File: config.mk
export PLATFORM = asap7
export DESIGN_NAME = video_gray_ds
export DESIGN_NICKNAME = d
export VERILOG_FILES = /design/src/rtl/video_pkg.sv /design/src/rtl/sync_fifo.sv /design/src/rtl/video_gray_ds.sv
export SDC_FILE = /design/constraint.sdc
export NUM_CORES = 1
export LEC_CHECK = 0
export BUFFER_PORTS_ARGS = -buffer_cell BUFx2_ASAP7_75t_R
export CAP_MARGIN = 20
export CORE_MARGIN = 2.5
export CORE_UTILIZATION = 40
export CORNER = TC
export CTS_BUF_LIST = BUFx8_ASAP7_75t_R
export CTS_CLUSTER_SIZE = 12
export DETAILED_ROUTE_END_ITERATION = 10
export HOLD_SLACK_MARGIN = 5.0
export PLACE_DENSITY = 0.6
export SLEW_MARGIN = 5
export SYNTH_ARGS = -nofsm -noshare
export SYNTH_HDL_FRONTEND = slang
export SYNTH_HIERARCHICAL = 1
export SYNTH_MINIMUM_KEEP_SIZE = 0
export SYNTH_SLANG_ARGS = --single-unit
File: constraint.sdc
# times in ps, capacitances in fF
create_clock -name cmos_pclk_i -period 1751 [get_ports cmos_pclk_i]
set_clock_uncertainty 10 [all_clocks]
set_input_delay 262.65 -clock cmos_pclk_i [delete_from_list [all_inputs] [get_ports cmos_pclk_i]]
set_output_delay 262.65 -clock cmos_pclk_i [all_outputs]
set_load 2 [all_outputs]
File: src/rtl/video_pkg.sv
// Shared constants and types for the grayscale downsampling video path.
// The luma weights sum to 256, so the rounded result never exceeds 255.
package video_pkg;

    localparam logic [7:0]  COEF_R  = 8'd77;
    localparam logic [7:0]  COEF_G  = 8'd150;
    localparam logic [7:0]  COEF_B  = 8'd29;
    localparam logic [15:0] ROUND_C = 16'd128;
    localparam int          ENTRY_W = 10;

    typedef struct packed {
        logic       sof;
        logic       eol;
        logic [7:0] gray;
    } entry_t;

    function automatic logic [15:0] mul_coef(input logic [7:0] a, input logic [7:0] c);
        return 16'(a) * 16'(c);
    endfunction

endpackage

File: src/rtl/sync_fifo.sv
// Single-clock show-ahead FIFO with extra-MSB pointers.
// A push into a full FIFO is still taken when a pop happens in the same cycle.
module sync_fifo #(
    parameter int DW = 10,
    parameter int AW = 4
) (
    input  logic          i_clk,
    input  logic          i_rstn,
    input  logic          i_push,
    input  logic [DW-1:0] i_din,
    input  logic          i_pop,
    output logic [DW-1:0] o_dout,
    output logic          o_valid,
    output logic          o_drop
);

    logic [DW-1:0] r_mem [0:(1<<AW)-1];
    logic [AW:0]   r_wr_ptr;
    logic [AW:0]   r_rd_ptr;
    logic          w_empty;
    logic          w_full;
    logic          w_pop;
    logic          w_wr;

    assign w_empty = (r_wr_ptr == r_rd_ptr);
    assign w_full  = (r_wr_ptr[AW] != r_rd_ptr[AW]) &&
                     (r_wr_ptr[AW-1:0] == r_rd_ptr[AW-1:0]);
    assign w_pop   = i_pop && !w_empty;
    assign w_wr    = i_push && (!w_full || w_pop);
    assign o_drop  = i_push && w_full && !w_pop;
    assign o_valid = !w_empty;
    assign o_dout  = r_mem[r_rd_ptr[AW-1:0]];

    always_ff @(posedge i_clk) begin
        if (!i_rstn) begin
            r_wr_ptr <= '0;
            r_rd_ptr <= '0;
        end else begin
            if (w_wr)  r_wr_ptr <= r_wr_ptr + 1'b1;
            if (w_pop) r_rd_ptr <= r_rd_ptr + 1'b1;
        end
    end

    // Storage is deliberately left unreset; the head is only meaningful while o_valid=1.
    always_ff @(posedge i_clk) begin
        if (w_wr) r_mem[r_wr_ptr[AW-1:0]] <= i_din;
    end

endmodule

File: src/rtl/video_gray_ds.sv
// RGB-to-luma conversion with 2:1 decimation in both directions, buffered in a FIFO.
// Pixels are only kept once a frame start (vs_i rising edge) has been seen after reset.
module video_gray_ds
    import video_pkg::*;
#(
    parameter int IMG_W   = 640,
    parameter int IMG_H   = 480,
    parameter int FIFO_AW = 4
) (
    input  logic        cmos_pclk_i,
    input  logic        rstn_i,
    input  logic [23:0] rgb_i,
    input  logic        de_i,
    input  logic        vs_i,
    input  logic        hs_i,
    output logic [7:0]  gray_o,
    output logic        sof_o,
    output logic        eol_o,
    output logic        valid_o,
    input  logic        ready_i,
    output logic        ovf_o
);

    localparam logic [10:0] W_LIM = 11'(IMG_W);
    localparam logic [10:0] H_LIM = 11'(IMG_H);
    localparam logic [10:0] EOL_X = 11'(IMG_W - 2);

    logic        r_vs_d;
    logic        r_hs_d;
    logic        r_armed;
    logic [10:0] r_x_cnt;
    logic [10:0] r_y_cnt;
    logic        w_vs_rise;
    logic        w_hs_fall;
    logic        w_keep;
    logic        w_sof;
    logic        w_eol;

    logic        r_s1_vld;
    logic        r_s1_sof;
    logic        r_s1_eol;
    logic [15:0] r_prod_r;
    logic [15:0] r_prod_g;
    logic [15:0] r_prod_b;
    logic [7:0]  w_gray;

    logic        r_s2_vld;
    entry_t      r_s2_entry;
    entry_t      w_head;
    logic        w_drop;

    assign w_vs_rise = vs_i && !r_vs_d;
    assign w_hs_fall = !hs_i && r_hs_d;

    assign w_keep = de_i && r_armed && !r_x_cnt[0] && !r_y_cnt[0] &&
                    (r_x_cnt < W_LIM) && (r_y_cnt < H_LIM);
    assign w_sof  = w_keep && (r_x_cnt == 11'd0) && (r_y_cnt == 11'd0);
    assign w_eol  = w_keep && (r_x_cnt == EOL_X);

    always_ff @(posedge cmos_pclk_i) begin
        if (!rstn_i) begin
            r_vs_d  <= 1'b0;
            r_hs_d  <= 1'b0;
            r_armed <= 1'b0;
            r_x_cnt <= '0;
            r_y_cnt <= '0;
        end else begin
            r_vs_d <= vs_i;
            r_hs_d <= hs_i;
            if (w_vs_rise) r_armed <= 1'b1;

            if (w_vs_rise || w_hs_fall) r_x_cnt <= '0;
            else if (de_i)              r_x_cnt <= r_x_cnt + 11'd1;

            // Empty hs windows must not advance the row, or the row parity breaks.
            if (w_vs_rise)                          r_y_cnt <= '0;
            else if (w_hs_fall && r_x_cnt != 11'd0) r_y_cnt <= r_y_cnt + 11'd1;
        end
    end

    always_ff @(posedge cmos_pclk_i) begin
        if (!rstn_i) begin
            r_s1_vld <= 1'b0;
            r_s1_sof <= 1'b0;
            r_s1_eol <= 1'b0;
            r_s2_vld <= 1'b0;
        end else begin
            r_s1_vld <= w_keep;
            r_s1_sof <= w_sof;
            r_s1_eol <= w_eol;
            r_s2_vld <= r_s1_vld;
        end
    end

    assign w_gray = 8'((r_prod_r + r_prod_g + r_prod_b + ROUND_C) >> 8);

    always_ff @(posedge cmos_pclk_i) begin
        r_prod_r        <= mul_coef(rgb_i[23:16], COEF_R);
        r_prod_g        <= mul_coef(rgb_i[15:8],  COEF_G);
        r_prod_b        <= mul_coef(rgb_i[7:0],   COEF_B);
        r_s2_entry.sof  <= r_s1_sof;
        r_s2_entry.eol  <= r_s1_eol;
        r_s2_entry.gray <= w_gray;
    end

    sync_fifo #(
        .DW (ENTRY_W),
        .AW (FIFO_AW)
    ) u_fifo (
        .i_clk   (cmos_pclk_i),
        .i_rstn  (rstn_i),
        .i_push  (r_s2_vld),
        .i_din   (r_s2_entry),
        .i_pop   (ready_i),
        .o_dout  (w_head),
        .o_valid (valid_o),
        .o_drop  (w_drop)
    );

    assign gray_o = w_head.gray;
    assign sof_o  = w_head.sof;
    assign eol_o  = w_head.eol;

    // A drop in the frame-start cycle belongs to the new frame, so set beats clear.
    always_ff @(posedge cmos_pclk_i) begin
        if (!rstn_i)        ovf_o <= 1'b0;
        else if (w_drop)    ovf_o <= 1'b1;
        else if (w_vs_rise) ovf_o <= 1'b0;
    end

endmodule

==> flow_summary.ini <==
[timing]
slew_viol_final = 0
rsz0062_at_grt = false
setup_slack_ps = 965
finalCritPeriodShare_pct = 44.9
finalSetupViolations = 0
period_needed_ps = 786
fin_setup_tns_ps = 0
maxSlewHeadroom_pct = 5.14
fin_hold_ws_ps = 31.8
worstMarginPinSlew_ps = 304
hold_viol_final = 0
timing.fmax_ghz = 1.27

[cells_and_area]
antenna_cells = 0
fin_util_pct = 42.5
areaGrowthSynthToFinish_pct = 4.15
nets = 1695
drive_gt1_share_pct = 37.1
layout_commonest_cell = NAND2x1
layout_common_cells = 261 x NAND2x1, 256 x DFFHQNx1, 188 x INVx1, 173 x OA21x2, 92 x OA211x2
fill_cells = 2589

[detailed_routing]
post_drt_via_cell_ratio = 7.36
routed_wl_mm = 3.95
drcViolationCount = 0
first_pass_iters = 4
drt_iter0_drc = 378
antenna_left = 0
via_count = 13400
avgRoutedWirePerCell_microns = 2.17

[yosys]
synth-seq-cells = 257
avgSynthCellArea_sq_um = 0.129
ys_seq_area_share_pct = 35.2
ys_dominant_reg_cell = DFFHQNx1
ys_async_sr_fraction_pct = 0
ys_warn_count = 33
mappedNetlistArea_sq_um = 213
synth_top_area_cell = DFFHQNx1
synthTopCellsByArea = DFFHQNx1 35%, NAND2x1 11%, OA21x2 8.3%
synthesis.nets = 1722
syn_inst = 1652
synth_top_area_share_pct = 35.2
yosysUniqueCellTypes = 44

[placement]
portBuffers = 41
place_congestion = 0.544
post-place-ws_ps = 912
place_hpwl_mm = 2.65

[critical_path]
worstReg2RegEnd = r_s2_entry[7]$_DFF_P_
crit_end = gray_o[1]
critPathLaunchType = register
reg2reg_depth = 10
critPathRequiredTime_ps = 1478
reg2reg_slack_ps = 1286
critPathKind = reg -> out
endpoint_kind = output pin
reg2reg_from = r_prod_r[7]$_DFF_P_
arrival_ps = 514
critPathMaxFanout = 41

[grt]
grt.overflow.total = 0
grt_util_all_layers_pct = 5.91
grt_max_degree = 135
grt_pass1_wl_mm = 6.22
grt_pass1_vias = 12200

[clocking]
clk_latency_ps = 82
cts.sinks = 257
post_cts_resized = 0
cts_tree = done
clkTransAtPathRegs_ps = 15
cts_made_buffers = 34
htreeDepth = 2
cts_max_path_buffers = 3
root_buffer = BUFx8
hold_buffers = 0
cts_setup_buffers = 0

[run_status]
status = finished clean

[die]
core_area_sq_um = 522
ios = 42
die_w_microns = 28.1
die_h_microns = 28.1
initial_core_util_pct = 40.8
die-area_sq_um = 788
rows = 84

[power]
power_density_nw_per_um2 = 3210
ir_worst_vdd_uv = 1890
p_leak_uw = 0.201

[worst_hold_path]
hold_path.class = reg -> reg

[run]
cap_viol_max_count = 0
-- metal layers --
layer  global-route usage, %  wire, microns  vias to the layer above
M5                      1.20             95                        0
M2                      13.7           1680                     7470
M4                      1.66            253                       78
M3                      12.0           1920                      452
M1                         -              -                     5379
M7                         0              0                        -
M6                         0              0                        0
-- cell type report --
| class | count | area, sq um | area share, % |
|---|---|---|---|
| multi-input combinational | 1103 | 121 | 54.7 |
| sequential | 257 | 75.0 | 33.8 |
| clock buffer | 48 | 8.40 | 3.78 |
| inverter | 185 | 8.12 | 3.66 |
| tap | 168 | 4.90 | 2.21 |
| timing repair buffer | 44 | 3.31 | 1.49 |
| clock inverter | 12 | 0.744 | 0.335 |
-- metrics by stage --
step	instance area, sq um	std cells	power (uW)
global route	222	1817	740
global placement	213	1757	560
finish	222	1817	713
detailed placement	213	1757	562
floorplan	213	1652	531
CTS	222	1817	718
-- power by group --
group / switching, uW / internal, uW / total, uW / leakage (uW)
logic: 154 / 177 / 331 / 0.132
registers: 11.8 / 211 / 222 / 0.0570
clock network: 65.4 / 94.3 / 160 / 0.0122
-- synthesized netlist by cell type, types with 4 or more instances --
cell and count:
AOI21x1 12, AO221x1 4, AO32x1 10, FAx1 40, OA33x2 10, INVx1 183, BUFx6f 5, BUFx3 19
OA21x2 173, AO22x1 6, AO21x2 9, OR2x2 15, AND3x1 70, NAND2x1 261, OAI21x1 10, AND5x1 4
OA211x2 92, OR3x1 40, OR4x1 21, AND2x2 54, XOR2x2 58, DFFHQNx1 257, NOR2x1 14, BUFx2 81
AND4x1 17, MAJx2 21, AO21x1 62, XNOR2x2 64, OR5x1 12
-- registers in the layout, indices dropped and copies added (netlist names), 5 cells and up, named ones only --
signal,count
u_fifo/r_rd_ptr,5
u_fifo/r_wr_ptr,5
r_s2_entry,10
r_prod_r,15
r_x_cnt,11
r_prod_g,15
r_y_cnt,11
r_prod_b,13
u_fifo/r_mem,160
-- worst min path at each step --
stage	from	endpoint	slack (ps)	cells after the start
floorplan	r_s1_eol$_SDFF_PN0_	r_s2_entry[8]$_DFF_P_	32	1
global placement	r_s1_eol$_SDFF_PN0_	r_s2_entry[8]$_DFF_P_	33	1
detailed placement	r_s1_eol$_SDFF_PN0_	r_s2_entry[8]$_DFF_P_	33	1
CTS	r_s1_eol$_SDFF_PN0_	r_s2_entry[8]$_DFF_P_	32	1
global route	r_s1_eol$_SDFF_PN0_	r_s2_entry[8]$_DFF_P_	33	1
finish	r_s1_eol$_SDFF_PN0_	r_s2_entry[8]$_DFF_P_	32	1
-- critical path, stage by stage (launching register included) --
cell and delay [ps]:
DFFHQNx1 50, BUFx3 55, INVx1 127, OA211x2 95, OA33x2 47, AND3x1 20, BUFx2 22
-- kinds of logic (layout without fill, tap and decap cells) --
group,after synthesis,count (layout),share of synthesized area (%)
xor gates and xnor gates,126,126,9.51
AOI/OAI and AO/OA,402,402,20.6
and+or+nand+nor,514,514,21.8
buffers and inverters,292,289,7.81
DFF,257,257,35.2
adders and majority gates,61,61,5.13
(Power assumes the default switching activity.)
